==> src/rtl/word_divider_pkg.sv <==
// rtl/word_divider_pkg.sv - shared word width and divider FSM encoding
package word_divider_pkg;

    localparam int WORD_W = 16;
    localparam logic [3:0] LAST_ITER = 4'd15;

    typedef enum logic [1:0] {
        ST_IDLE = 2'd0,
        ST_RUN  = 2'd1,
        ST_DONE = 2'd2
    } div_state_t;

endpackage

==> src/rtl/word_CLA.sv <==
// rtl/word_CLA.sv - 16-bit two-level carry-lookahead adder (four 4-bit groups)
module word_CLA
    import word_divider_pkg::*;
(
    input  logic [WORD_W-1:0] A,
    input  logic [WORD_W-1:0] B,
    input  logic              CIn,
    output logic [WORD_W-1:0] Sum,
    output logic              COut
);

    logic [WORD_W-1:0] w_g;
    logic [WORD_W-1:0] w_p;
    logic [3:0]        w_gg;
    logic [3:0]        w_pg;
    logic [4:0]        w_cg;

    assign w_g = A & B;
    assign w_p = A ^ B;

    genvar k;
    generate
        for (k = 0; k < 4; k++) begin : g_grp
            logic [3:0] w_g4;
            logic [3:0] w_p4;
            logic [3:0] w_c4;

            assign w_g4 = w_g[4*k +: 4];
            assign w_p4 = w_p[4*k +: 4];

            assign w_gg[k] = w_g4[3] | (w_p4[3] & w_g4[2]) | (w_p4[3] & w_p4[2] & w_g4[1])
                           | (w_p4[3] & w_p4[2] & w_p4[1] & w_g4[0]);
            assign w_pg[k] = &w_p4;

            // In-group carries expanded from the group carry-in only
            assign w_c4[0] = w_cg[k];
            assign w_c4[1] = w_g4[0] | (w_p4[0] & w_cg[k]);
            assign w_c4[2] = w_g4[1] | (w_p4[1] & w_g4[0]) | (w_p4[1] & w_p4[0] & w_cg[k]);
            assign w_c4[3] = w_g4[2] | (w_p4[2] & w_g4[1]) | (w_p4[2] & w_p4[1] & w_g4[0])
                           | (w_p4[2] & w_p4[1] & w_p4[0] & w_cg[k]);

            assign Sum[4*k +: 4] = w_p4 ^ w_c4;
        end
    endgenerate

    assign w_cg[0] = CIn;
    assign w_cg[1] = w_gg[0] | (w_pg[0] & CIn);
    assign w_cg[2] = w_gg[1] | (w_pg[1] & w_gg[0]) | (w_pg[1] & w_pg[0] & CIn);
    assign w_cg[3] = w_gg[2] | (w_pg[2] & w_gg[1]) | (w_pg[2] & w_pg[1] & w_gg[0])
                   | (w_pg[2] & w_pg[1] & w_pg[0] & CIn);
    assign w_cg[4] = w_gg[3] | (w_pg[3] & w_gg[2]) | (w_pg[3] & w_pg[2] & w_gg[1])
                   | (w_pg[3] & w_pg[2] & w_pg[1] & w_gg[0])
                   | (w_pg[3] & w_pg[2] & w_pg[1] & w_pg[0] & CIn);

    assign COut = w_cg[4];

endmodule

==> src/rtl/word_divider.sv <==
// rtl/word_divider.sv - 16-bit unsigned restoring divider, one quotient bit per cycle
module word_divider
    import word_divider_pkg::*;
(
    input  logic              clk,
    input  logic              rst_n,
    input  logic              start,
    input  logic [WORD_W-1:0] Dividend,
    input  logic [WORD_W-1:0] Divisor,
    output logic              busy,
    output logic              done,
    output logic [WORD_W-1:0] Quotient,
    output logic [WORD_W-1:0] Remainder,
    output logic              DivByZero
);

    div_state_t        r_state;
    div_state_t        w_state_nxt;
    logic [3:0]        r_cnt;
    logic [WORD_W-1:0] r_quo;
    logic [WORD_W-1:0] r_rem;
    logic [WORD_W-1:0] r_divisor;
    logic [WORD_W-1:0] r_quotient;
    logic [WORD_W-1:0] r_remainder;
    logic              r_dbz;

    logic              w_accept;
    logic [WORD_W-1:0] w_rem_sh;
    logic [WORD_W-1:0] w_trial;
    logic              w_cout;
    logic              w_borrow;
    logic [WORD_W-1:0] w_rem_nxt;
    logic [WORD_W-1:0] w_quo_nxt;

    // Next dividend bit enters the partial remainder from the quotient register's MSB
    assign w_rem_sh = {r_rem[WORD_W-2:0], r_quo[WORD_W-1]};

    word_CLA u_trial (
        .A    (w_rem_sh),
        .B    (~r_divisor),
        .CIn  (1'b1),
        .Sum  (w_trial),
        .COut (w_cout)
    );

    assign w_borrow  = ~w_cout;
    assign w_rem_nxt = w_borrow ? w_rem_sh : w_trial;
    assign w_quo_nxt = {r_quo[WORD_W-2:0], ~w_borrow};

    always_ff @(posedge clk or negedge rst_n) begin
        if (!rst_n) begin
            r_state <= ST_IDLE;
        end else begin
            r_state <= w_state_nxt;
        end
    end

    always_comb begin
        w_state_nxt = r_state;
        w_accept    = 1'b0;
        case (r_state)
            ST_IDLE, ST_DONE: begin
                if (start) begin
                    w_accept    = 1'b1;
                    w_state_nxt = (Divisor == '0) ? ST_DONE : ST_RUN;
                end else begin
                    w_state_nxt = ST_IDLE;
                end
            end
            ST_RUN: begin
                if (r_cnt == LAST_ITER) begin
                    w_state_nxt = ST_DONE;
                end
            end
            default: w_state_nxt = ST_IDLE;
        endcase
    end

    always_ff @(posedge clk or negedge rst_n) begin
        if (!rst_n) begin
            r_cnt       <= '0;
            r_quo       <= '0;
            r_rem       <= '0;
            r_divisor   <= '0;
            r_quotient  <= '0;
            r_remainder <= '0;
            r_dbz       <= 1'b0;
        end else if (w_accept) begin
            r_cnt     <= '0;
            r_quo     <= Dividend;
            r_rem     <= '0;
            r_divisor <= Divisor;
            if (Divisor == '0) begin
                r_quotient  <= '1;
                r_remainder <= Dividend;
                r_dbz       <= 1'b1;
            end else begin
                r_dbz <= 1'b0;
            end
        end else if (r_state == ST_RUN) begin
            r_cnt <= r_cnt + 4'd1;
            r_rem <= w_rem_nxt;
            r_quo <= w_quo_nxt;
            // Results are published only on the final iteration so they hold through the next run
            if (r_cnt == LAST_ITER) begin
                r_quotient  <= w_quo_nxt;
                r_remainder <= w_rem_nxt;
            end
        end
    end

    assign busy      = (r_state == ST_RUN);
    assign done      = (r_state == ST_DONE);
    assign Quotient  = r_quotient;
    assign Remainder = r_remainder;
    assign DivByZero = r_dbz;

endmodule

==> config.mk <==
export PLATFORM = asap7
export DESIGN_NAME = word_divider
export DESIGN_NICKNAME = d
export VERILOG_FILES = /design/src/rtl/word_divider_pkg.sv /design/src/rtl/word_CLA.sv /design/src/rtl/word_divider.sv
export SDC_FILE = /design/constraint.sdc
export NUM_CORES = 1
export LEC_CHECK = 0
export BUFFER_PORTS_ARGS = -buffer_cell BUFx3_ASAP7_75t_R
export CAP_MARGIN = 20
export CELL_PAD_IN_SITES_DETAIL_PLACEMENT = 1
export CELL_PAD_IN_SITES_GLOBAL_PLACEMENT = 1
export CORE_MARGIN = 1
export CORE_UTILIZATION = 46
export CORNER = BC
export CTS_BUF_LIST = BUFx16f_ASAP7_75t_R
export CTS_CLUSTER_SIZE = 16
export DETAILED_ROUTE_END_ITERATION = 10
export GPL_TIMING_DRIVEN = 1
export PLACE_DENSITY = 0.86
export SETUP_SLACK_MARGIN = 30.0
export SYNTH_ARGS = -nofsm -noshare
export SYNTH_HDL_FRONTEND = slang
export SYNTH_SLANG_ARGS = --single-unit
==> constraint.sdc <==
# times in ps, capacitances in fF
create_clock -name clk -period 440 [get_ports clk]
set_input_delay 22 -clock clk [delete_from_list [all_inputs] [get_ports clk]]
set_output_delay 22 -clock clk [all_outputs]
set_load 5 [all_outputs]
Word-level counts from Yosys, hierarchy flattened. Cells that the tools add are included.

Add/sub/neg operators: 1. Eq/ne operators: 5. Muxes and demuxes: 22. Bitwise gates (word level): 118. Reduce and logical (&&, ||, !) cells: 10.

Operators with widths (number): 16-bit 2-to-1 mux (11); 1-bit bitwise AND (65); 1-bit bitwise OR (46); 15-bit 2-to-1 mux (2); 16-bit bitwise AND (1); 16-bit logical NOT (1); 16-bit inverter (1); 4-bit AND reduction (4); 16-bit XOR (1); 4-bit XOR (4); 4-bit 2-to-1 mux (2); 2-bit 2-to-1 mux (3); 4-bit by 1-bit adder with 4-bit output, second input constant (1); 4-bit equality test, second input constant (1); 2-bit by 1-bit != test with 1-bit output, second input constant (2); 2-bit case mux with 2 select lines (1); 2-bit nonzero test (2); 1-bit 2-to-1 mux (3); 3-bit AND reduction (1); 2-bit by 1-bit equality test with 1-bit output, second input constant (1); 2-bit equality test, second input constant (1); 2-bit logical NOT (1); 2-bit OR reduction (1).

Register bits after elaboration: 86. Input port bits: 35. Output and inout port bits: 35. Logic and storage cells: 164.

Longest topological paths before layout. Gate-level depths: netlist of the first run.

Depth after elaboration: 17. Gate-level depth with buffers: 11. Depth with buffers taken out: 10.

Hierarchy. A second synthesis of the first run with hierarchy kept.

Cells, all modules: 510. Area, all modules: 72.710 um^2.

By module, submodules not included: word_divider (times used 1, cells an instance 420, area each 62.009 um^2); word_CLA (times used 1, cells an instance 90, area each 10.702 um^2).

Least setup slack after synthesis of the first run. Ideal clock, no wire load.

Kind: register to register. From: register r_rem[6]. To: register r_rem[13]. Arrival time: 265.2 ps. Required time: 425.3 ps. Slack: 160.2 ps. Stages on the path, launching flop included: 11. Buffers on the path: 0. Period minus slack after synthesis: 279.8 ps. Cells stage by stage: DFFASRHQNx1 > XNOR2x2 > AND2x2 > AO32x1 > AO221x2 > OR2x2 > FAx1 > XOR2x2 > OR3x1 > AND3x1 > OA21x2.

Cells in the longest elaborated chain, start to end: 15. Elaborated cells on any way between the ends: 31.

RTL lines: start, declared (line word_divider.sv:21) `logic [WORD_W-1:0] r_rem;`; start signal, assigned (line word_divider.sv:102) `r_rem <= w_rem_nxt;`; 16-bit XOR (line word_CLA.sv:19) `assign w_p = A ^ B;`; 1-bit bitwise AND, on equally long branches (line word_CLA.sv:31, word_CLA.sv:32); 1-bit bitwise OR, or another cell as far along (line word_CLA.sv:31) `assign w_gg[k] = w_g4[3] | (w_p4[3] & w_g4[2]) | (w_p4[3] & w_p4[2] & w_g4[1])`; 1-bit bitwise OR or 1-bit bitwise AND (tied branches) (line word_CLA.sv:31, word_CLA.sv:32); 1-bit bitwise OR (line word_CLA.sv:32) `| (w_p4[3] & w_p4[2] & w_p4[1] & w_g4[0]);`; 1-bit bitwise AND (line word_CLA.sv:49) `assign w_cg[3] = w_gg[2] | (w_pg[2] & w_gg[1]) | (w_pg[2] & w_pg[1] & w_gg[0])`; 1-bit bitwise OR (2 in series) (line word_CLA.sv:49); 1-bit bitwise OR (line word_CLA.sv:50) `| (w_pg[2] & w_pg[1] & w_pg[0] & CIn);`; 1-bit bitwise AND (line word_CLA.sv:37) `assign w_c4[1] = w_g4[0] | (w_p4[0] & w_cg[k]);`; 1-bit bitwise OR (line word_CLA.sv:37); 4-bit XOR (line word_CLA.sv:42) `assign Sum[4*k +: 4] = w_p4 ^ w_c4;`; 16-bit 2-to-1 mux * (line word_divider.sv:47) `assign w_rem_nxt = w_borrow ? w_rem_sh : w_trial;`; 15-bit 2-to-1 mux * (line word_divider.sv:100) `end else if (r_state == ST_RUN) begin`; 15-bit 2-to-1 mux * (line word_divider.sv:88) `end else if (w_accept) begin`.

Mark *: on every way between the ends. The rest lies on a longest branch, timed or not. The select of a mux whose other input is x is not followed. A chain may end at the register's enable or synchronous reset.

Worst setup path in the final report of the first run.
From: register r_state[0]. To: output port busy.

Cells in the longest elaborated chain, start to end: 1.

RTL lines: start, declared (line word_divider.sv:17) `div_state_t r_state;`; start signal, assigned (line word_divider.sv:54) `r_state <= w_state_nxt;`; 2-bit by 1-bit equality test with 1-bit output (line word_divider.sv:112) `assign busy = (r_state == ST_RUN);`; end, declared (line word_divider.sv:10) `output logic busy,`.

No other way between the ends.

==> results of run 1 <==
## per-layer routing
| metal | up-vias | track usage [%] |
|---|---|---|
| M7 | - | 0 |
| M6 | 0 | 0 |
| M5 | 0 | 2.46 |
| M4 | 40 | 2.17 |
| M3 | 378 | 21.1 |
| M2 | 3026 | 22.8 |
| M1 | 1940 | - |
## area by class of cell
cell class	count	area [um^2]
timing repair buffer	78	7.01
multi-input combinational	314	34.0
inverter	84	3.70
sequential	86	32.6
clock buffer	9	2.89
tap	92	2.68
tie	86	3.76
fill	1102	68.6
clock inverter	6	0.379
## placed cells by master (no fill, tap or decap), drive strengths merged, types with 5 or more instances in the layout
master and instances:
OA22 7, XNOR2 19, AO221 12, DFFASRHQN 86
NAND2 16, OAI21 12, AO32 11, OA21 32
AND2 21, NOR2 15, BUF 87, INV 90
OA211 9, AOI22 9, OR3 31, OR2 9
OR4 5, AND3 35, FA 5, AO21 40
TIEHI 86
## sequential cells by signal (all words and copies together), names as in the netlist
register   cells
DivByZero      1
Quotient      16
Remainder     16
r_cnt          4
r_divisor     16
r_quo         16
r_rem         15
r_state        2
## final timing paths
path / depth (start not counted) / to
min in group asynchronous: 2 / Quotient[3]
max: 5 / busy
min: 2 / r_quo[0]
min reg2reg: 1 / Remainder[2]
max in group asynchronous: 3 / r_rem[12]
max reg2reg: 9 / Remainder[10]
## cell families after synthesis
family	share of synthesized area [%]
flip-flops	44.7
AO/OA/AOI/OAI	22.5
XOR/XNOR	5.10
other	0.0600
adder cells (fa/ha/maj)	2.12
buffers and inverters	8.58
AND/OR/NAND/NOR	16.9
## power breakdown
| group | switching [mW] | total, mW | leakage, nW | internal, mW |
|---|---|---|---|---|
| registers | 0.129 | 0.598 | 10.2 | 0.469 |
| clock network | 0.123 | 0.314 | 3.16 | 0.191 |
| logic | 0.650 | 1.25 | 32.5 | 0.595 |
| total | 0.903 | 2.16 | 45.9 | 1.25 |
==> impl_metrics.csv, run 1 <==
group,metric,value,unit
outcome,status,"finished clean",
clock_network,htree_levels,3,
drt,detail-route-antenna-nets,0,
run,maxCapViolCount,0,
drt,drc,0,
cells_and_area,fin_nets,699,
sta,slew_headroom,54.5,%
critical_path,critPathLaunch,"r_state[0]",
cells_and_area,final_util,55.9,%
drt,initialDrtViolationCount,145,
die,chipWidth,14.6,um
drt,first_pass_iters,4,
yosys,async_flop_share,100,%
clock_network,cts_buffer_depth,2,
worst_hold_path,hold_path_class,"input pin to register",
critical_path,worstPathMaxFanout,24,
yosys,synth_area_per_cell,0.141,um^2
critical_path,startpoint_type,"register",
critical_path,path_cells,"BUFx3, INVx1, NAND2x1, INVx1, BUFx3",
critical_path,crit-reg2reg-launch,"r_rem[5]",
global_routing,grt_pass1_vias,5096,
yosys,synth_seq_cells,86,
yosys,synth_flop_cell,"DFFASRHQNx1",
global_routing,grt_pass1_wl,2.67,mm
placed_design,placed_cells,737,
cells_and_area,area_growth,19.4,%
clock_network,cts.sinks,86,
placed_design,dp_hpwl,1.27,mm
die,die_h,14.6,um
yosys,yosys_warnings,1,
sta,finalHoldViolations,0,
clock_network,cts_setup_buffers,0,
critical_path,critical_path_class,"register to output pin",
clock_network,cts_tree,"done",
cells_and_area,diodes,0,
drt,routed-wl-m3,875,um
drt,routed_wl,1.72,mm
sta,timing.final.ws_setup,117,ps
sta,max_freq,3100,MHz
sta,setup_tns,0,ps
yosys,synthDistinctLibCells,40,
clock_network,clk_pin_slew,9,ps
cells_and_area,drive_above_1_share,30.2,%
global_routing,overflow,0,
pwr,ir_drop,5.28,mV
drt,dr_wl_m4,188,um
critical_path,crit_path_top_delay_cell,"INVx1",
drt,wl_per_cell,2.27,um
yosys,synth_cells,517,
placed_design,dp_worst_setup_slack,135,ps
yosys,synth_area_leader_cell,"DFFASRHQNx1",
drt,via_per_inst,7.13,
critical_path,required,418,ps
placed_design,placedInstanceArea,83.6,um^2
placed_design,gp_congestion,0.569,
critical_path,critPathBufInv,4,
clock_network,clock_latency,38,ps
clock_network,cts_resized,0,
sta,skew,2.83,ps
pwr,leakagePower,45.9,nW
yosys,netlist_top_cells_count,"DFFASRHQNx1 (86), INVx1 (82), AO21x1 (40)",
cells_and_area,layout.cells.non_filler,755,
sta,max_slew.worst_pin.slew,146,ps
yosys,synth.most_common_cell,"DFFASRHQNx1",
yosys,synth_top_area_share,44.7,%
yosys,synth_area,72.9,um^2
die,rows,46,
sta,hold_slack,2.37,ps
die,start_util,46.9,%
drt,m2_length,611,um
clock_network,clockRootBuffer,"BUFx16f",
drt,vias,5384,
placed_design,io_buffer_count,69,
clock_network,cts_hold_buffers,3,
sta,setup_violations,0,
sta,rsz0062_at_grt,"false",
pwr,power_density,24800,mW/mm^2
sta,fin_crit_sh,73.4,%
drt,topRoutingLayerUsed,"M5",
worst_hold_path,min_from,"Dividend[0]",
critical_path,slowest_delay,58,ps
global_routing,grtUsageTotal,9.98,%
critical_path,cp-end-kind,"output pin",
pwr,power.total,2.16,mW
global_routing,grt_max_degree,57,
cells_and_area,fin_area,87.0,um^2
die,die-area,213,um^2
critical_path,path_delay_family,"buffers and inverters",
sta,period_minus_slack,323,ps
clock_network,cts_buffers,9,
yosys,yosysSeqAreaShare,44.7,%
critical_path,critPathArrivalTime,301,ps
critical_path,rrSetupSlack,137,ps
die,io_pins,70,
die,core_area,156,um^2
yosys,ys_top_cells_by_area,"DFFASRHQNx1 (45%), INVx1 (4.9%), AO21x1 (4.8%)",
sta,final_max_slew_viol_count,0,
(Power assumes the default switching activity.)
==> inputs of run 2 (changes only) <==
ABC_AREA = 1   (was default)
clock period = 305 ps   (was 440 ps; I/O delays follow)
==> run 2 against run 1 <==
- synthesized cell count grew 11%
- first-iteration DRC count shrank 4.1%
- die area grew 6.0%
- the flow now finishes with violations (hold timing)
- clock-buffer cell count is the same
==> impl_metrics.csv, run 2 <==
group,metric,value,unit
critical_path,startpoint_type,"register",
sta,fin_crit_sh,89.4,%
clock_network,cts.sinks,86,
global_routing,overflow,0,
yosys,synthDistinctLibCells,29,
cells_and_area,fin_nets,802,
critical_path,crit_path_top_delay_cell,"DFFASRHQNx1",
yosys,synth_area_leader_cell,"DFFASRHQNx1",
sta,timing.final.ws_setup,32.4,ps
sta,rsz0062_at_grt,"true",
die,chipWidth,15.0,um
clock_network,cts_tree,"done",
drt,vias,5618,
critical_path,critPathBufInv,2,
sta,skew,4.98,ps
placed_design,io_buffer_count,69,
sta,final_max_slew_viol_count,0,
yosys,synth_area_per_cell,0.136,um^2
die,start_util,47.4,%
die,rows,47,
run,maxCapViolCount,0,
drt,via_per_inst,6.53,
critical_path,critPathLaunch,"r_divisor[13]",
cells_and_area,final_cell_mix,"BUFx3 (96), INVx1 (93), DFFASRHQNx1 (86), TIEHIx1 (86), NOR2x1 (79)",
critical_path,path_cells,"INVx1, NAND2x1, NAND2x1, NOR2x1, INVx1, NOR2x1, AOI21x1, OAI21x1, NOR2x1, AND2x2, NOR2x1, AOI21x1",
clock_network,cts_buffers,9,
critical_path,critPathArrivalTime,295,ps
die,die_h,15.0,um
critical_path,path_delay_family,"simple AND/OR/NAND/NOR gates",
drt,initialDrtViolationCount,139,
yosys,synth_seq_cells,86,
critical_path,required,327,ps
yosys,synth.most_common_cell,"INVx1",
critical_path,critPathMostFrequentCell,"NOR2x1",
sta,max_slew.worst_pin.slew,126,ps
sta,max_freq,3670,MHz
critical_path,slowest_delay,47,ps
cells_and_area,drive_above_1_share,28.9,%
yosys,yosysSeqAreaShare,41.8,%
die,core_area,164,um^2
critical_path,critical_path_class,"register to register",
yosys,ys_top_cells_by_area,"DFFASRHQNx1 (42%), NOR2x1 (9.1%), AOI21x1 (6.9%)",
worst_hold_path,hold_path_class,"input pin to async pin",
cells_and_area,final_common_cell,"BUFx3",
placed_design,gp_congestion,0.545,
drt,routed_wl,1.76,mm
sta,hold_slack,-1.94,ps
sta,setup_violations,0,
clock_network,clockRootBuffer,"BUFx16f",
cells_and_area,final_util,58.7,%
die,die-area,226,um^2
clock_network,htree_levels,3,
sta,setup_tns,0,ps
clock_network,cts_buffer_depth,2,
drt,first_pass_iters,4,
global_routing,grt_pass1_wl,2.77,mm
sta,period_minus_slack,273,ps
placed_design,dp_hpwl,1.28,mm
yosys,async_flop_share,100,%
global_routing,grt_pass1_vias,5479,
yosys,synth_cells,573,
global_routing,grt_max_degree,46,
critical_path,worstPathMaxFanout,7,
global_routing,grtUsageTotal,9.63,%
outcome,violations,"hold timing",
yosys,synth_area,78.0,um^2
drt,detail-route-antenna-nets,0,
clock_network,clock_latency,40,ps
outcome,status,"finished with violations",
drt,wl_per_cell,2.05,um
drt,drc,0,
yosys,netlist_top_cells_count,"INVx1 (92), DFFASRHQNx1 (86), NOR2x1 (81)",
yosys,synth_flop_cell,"DFFASRHQNx1",
critical_path,cp-end-kind,"register",
yosys,synth_top_area_share,41.8,%
die,io_pins,70,
sta,finalHoldViolations,6,
sta,slew_headroom,60.8,%
placed_design,dp_worst_setup_slack,23.3,ps
clock_network,clk_pin_slew,12,ps
cells_and_area,diodes,0,
yosys,yosys_warnings,1,
critical_path,crit-reg2reg-launch,"r_divisor[13]",
cells_and_area,area_growth,23.8,%
[run 2: cell types whose count changed after synthesis, moves of 13 or more]
cell | before | now
OR3x1 | 31 | 0
XOR2x2 | 4 | 17
AOI21x1 | 3 | 46
NOR2x1 | 15 | 81
XNOR2x2 | 17 | 2
OA21x2 | 32 | 19
[run 2: path summary, 6_finish.rpt]
path	end	slack (ps)	cells past startpoint
min in group clk	r_divisor[12]	-0.1	3
max reg2reg	Remainder[6]	32	12
min	r_quo[2]	-2	2
min reg2reg	Quotient[2]	47	2
max in group asynchronous	r_rem[10]	238	3
max	Remainder[6]	32	12
[run 2: through the flow]
stage          std cells  hold WS, ps  instance area, um^2
5_1_grt              860       -0.172                 96.5
6_report             860        -1.94                 96.5
4_1_cts              845       0.0461                 94.8
3_3_place_gp         808         30.0                 89.5
3_5_place_dp         809         30.2                 89.8
2_1_floorplan        658        -1.65                 81.7
[run 2: area by class of cell]
class | instances | area [um^2]
Fill cell | 1195 | 67.9
Multi-Input combinational cell | 364 | 39.0
Sequential cell | 86 | 32.6
Timing Repair Buffer | 120 | 10.8
Inverter | 95 | 4.20
Tie cell | 86 | 3.76
Clock buffer | 9 | 2.89
Tap cell | 94 | 2.74
Clock inverter | 6 | 0.467
[run 2: cell families after synthesis]
family / after synthesis / share of synthesized area, %
XOR/XNOR: 19 / 3.91
adder cells (fa/ha/maj): 5 / 1.31
other: 1 / 0.0561
AND/OR/NAND/NOR: 193 / 23.9
AO/OA/AOI/OAI: 147 / 20.8
flip-flops: 86 / 41.8
buffers and inverters: 122 / 8.32
[run 2: routing by layer]
layer,vias up,GRT usage [%],routed length [um]
M1,2111,-,-
M2,3136,21.6,649
M3,329,20.3,898
M4,42,2.45,171
M5,0,2.68,43
M6,0,0,0
M7,-,0,0
[run 2: repair_timing]
item / CTS / global route
resized for setup: 0 / 6
endpoints found under the hold margin: 56 / 0
setup buffers: 4 / 15
setup endpoints to repair: 2 / 14
pin swaps: 2 / 7
hold buffers: 17 / 0
[run 2: worst reg2reg max path, stage delays in order (launching register included)]
cell and delay (ps):
DFFASRHQNx1 47, INVx1 18, NAND2x1 13, NAND2x1 19
NOR2x1 19, INVx1 17, NOR2x1 14, AOI21x1 12
OAI21x1 19, NOR2x1 32, AND2x2 21, NOR2x1 13
AOI21x1 11
Power of run 2 is left out: the tool's default activity adds up to more than one toggle a clock period on the data nets, which glitch-free logic cannot reach.
==> inputs of run 3 (changes only) <==
SYNTH_HIERARCHICAL = 1   (was default)
SYNTH_MINIMUM_KEEP_SIZE = 0   (was default)
==> run 3 against run 2 <==
- the run now ends clean
- design area increased by 10%
- synthesized cell count increased by 5.2%
- global-route usage increased by 0.19 points
- first-iteration DRC count decreased by 18%
- clock-buffer cell count unchanged
- critical path type unchanged
==> impl_metrics.csv, run 3 <==
group,metric,value,unit
drt,wl_per_cell,2.11,um
critical_path,critPathArrivalTime,300,ps
placed_design,dp_hpwl,1.36,mm
worst_hold_path,hold_path_class,"input pin to register",
critical_path,worstPathMaxFanout,8,
die,start_util,46.8,%
global_routing,m2_usage,22.1,%
yosys,yosysSeqAreaShare,39.3,%
yosys,synth_area_per_cell,0.138,um^2
cells_and_area,layout.cells.non_filler,937,
critical_path,critical_path_class,"register to register",
die,core_area,177,um^2
clock_network,cts_buffer_depth,2,
sta,max_freq,3590,MHz
sta,fin_crit_sh,91.2,%
yosys,netlist_top_cells_count,"INVx1 (94), DFFASRHQNx1 (86), OAI21x1 (80)",
clock_network,cts_tree,"done",
sta,finalHoldViolations,0,
sta,rsz0062_at_grt,"true",
sta,period_minus_slack,278,ps
critical_path,startpoint_type,"register",
yosys,yosys_warnings,33,
critical_path,required,327,ps
yosys,synth_cells,603,
sta,skew,3.15,ps
outcome,status,"finished clean",
global_routing,overflow,0,
yosys,async_flop_share,100,%
drt,first_pass_iters,4,
cells_and_area,final_common_cell,"BUFx3",
cells_and_area,fillCellCount,1280,
placed_design,gp_congestion,0.555,
global_routing,grt_max_degree,57,
cells_and_area,drive_above_1_share,33.4,%
yosys,synthDistinctLibCells,31,
clock_network,clockRootBuffer,"BUFx16f",
clock_network,htree_levels,3,
drt,drc,0,
clock_network,cts_buffers,9,
die,rows,49,
clock_network,clk_pin_slew,10,ps
clock_network,cts.sinks,86,
yosys,synth_seq_cells,86,
yosys,synth_top_area_share,39.3,%
yosys,synth_area,83.0,um^2
die,die-area,238,um^2
global_routing,grt_use_m4,2.38,%
drt,initialDrtViolationCount,114,
drt,detail-route-antenna-nets,0,
die,io_pins,70,
global_routing,top_usage_layer,"M2",
yosys,ys_top_cells_by_area,"DFFASRHQNx1 (39%), OAI21x1 (11%), AO21x1 (5.0%)",
global_routing,use_m3,20.7,%
cells_and_area,diodes,0,
cells_and_area,area_growth,28.4,%
placed_design,io_buffer_count,69,
sta,setup_violations,0,
yosys,synth_flop_cell,"DFFASRHQNx1",
yosys,synth_area_leader_cell,"DFFASRHQNx1",
critical_path,cp-end-kind,"register",
die,die_h,15.4,um
drt,routed_wl,1.98,mm
sta,max_slew.worst_pin.slew,148,ps
global_routing,grtUsageTotal,9.83,%
placed_design,placed_cells,838,
pwr,ir_drop,8.20,mV
pwr,power_density,37300,mW/mm^2
cells_and_area,final_cell_mix,"BUFx3 (131), TIEHIx1 (88), DFFASRHQNx1 (86)",
clock_network,clock_latency,39,ps
cells_and_area,fin_nets,875,
sta,setup_tns,0,ps
run,maxCapViolCount,0,
drt,via_per_inst,6.64,
yosys,synth.most_common_cell,"INVx1",
drt,vias,6226,
global_routing,grt_pass1_wl,3.02,mm
sta,final_max_slew_viol_count,0,
global_routing,grt_pass1_vias,5958,
sta,slew_headroom,53.6,%
die,chipWidth,15.4,um
pwr,leakagePower,55.0,nW
[run 3: per-stage QoR]
step                area (um^2)  total power, mW  hold slack (ps)  utilization (%)  setup slack [ps]
floorplan                  86.8             2.82            -1.65                -              44.1
global placement           94.4             3.10             30.1             53.3              24.0
detailed placement         94.8             3.15             24.3             53.5              17.5
CTS                         103             3.74            0.119             57.9              30.3
global route                107             4.11           -0.805             60.1              16.7
finish                      107             3.98             1.94             60.1              26.8
[run 3: report_power, final]
part,total [mW],switching [mW],internal [mW]
clock,0.488,0.203,0.285
sequential,0.823,0.130,0.694
combinational,2.67,1.47,1.20
[run 3: kinds of logic after synthesis]
logic type	synth area share (%)
buffers and inverters	8.49
AND/OR/NAND/NOR	17.3
XOR/XNOR	5.53
adder cells (fa/ha/maj)	1.48
other	0.0527
AO/OA/AOI/OAI	27.9
flip-flops	39.3
[run 3: area by class of cell]
type,instances,area [um^2],share of cell area [%]
Timing Repair Buffer,166,14.9,14.0
Tie cell,88,3.85,3.61
Multi-Input combinational cell,383,43.6,40.9
Clock inverter,7,1.11,1.04
Tap cell,98,2.86,2.68
Sequential cell,86,32.6,30.6
Inverter,100,4.71,4.42
Clock buffer,9,2.89,2.71
[run 3: timing repair]
item / CTS / global route
hold buffers: 26 / 0
gates cloned: 0 / 2
hold endpoints to repair: 46 / 0
endpoints found under the setup margin: 22 / 31
setup buffers: 18 / 37
pin swaps: 0 / 22
resized for setup: 11 / 12
[run 3: final timing paths]
kind                                   start      endpoint  slack [ps]  cells past startpoint
worst max-delay path            r_divisor[4]  Remainder[0]          27                     13
worst min-delay path              Divisor[4]  r_divisor[4]           2                      3
worst max register to register  r_divisor[4]  Remainder[0]          27                     13
worst min register to register   Quotient[0]   Quotient[0]          40                      1
max in group asynchronous              rst_n  r_divisor[0]         239                      4
min in group asynchronous              rst_n      r_quo[2]           6                      3
[run 3: layer usage]
metal / routed length (um) / vias to the layer above
M7: 0 / -
M1: - / 2325
M6: 0 / 0
M5: 39 / 0
M3: 1050 / 358
M2: 705 / 3503
M4: 185 / 40
[run 3: critical path: stages, from the launching register on]
cell	delay, ps
DFFASRHQNx1	59
XNOR2x2	27
NOR2x1	10
NAND2x1	11
NOR2x1	10
NAND2x1	16
AOI21x1	14
NAND2x1	14
NAND3x1	14
NOR2x1	19
BUFx10	23
AOI22x1	12
AND2x2	20
OAI21x1	8
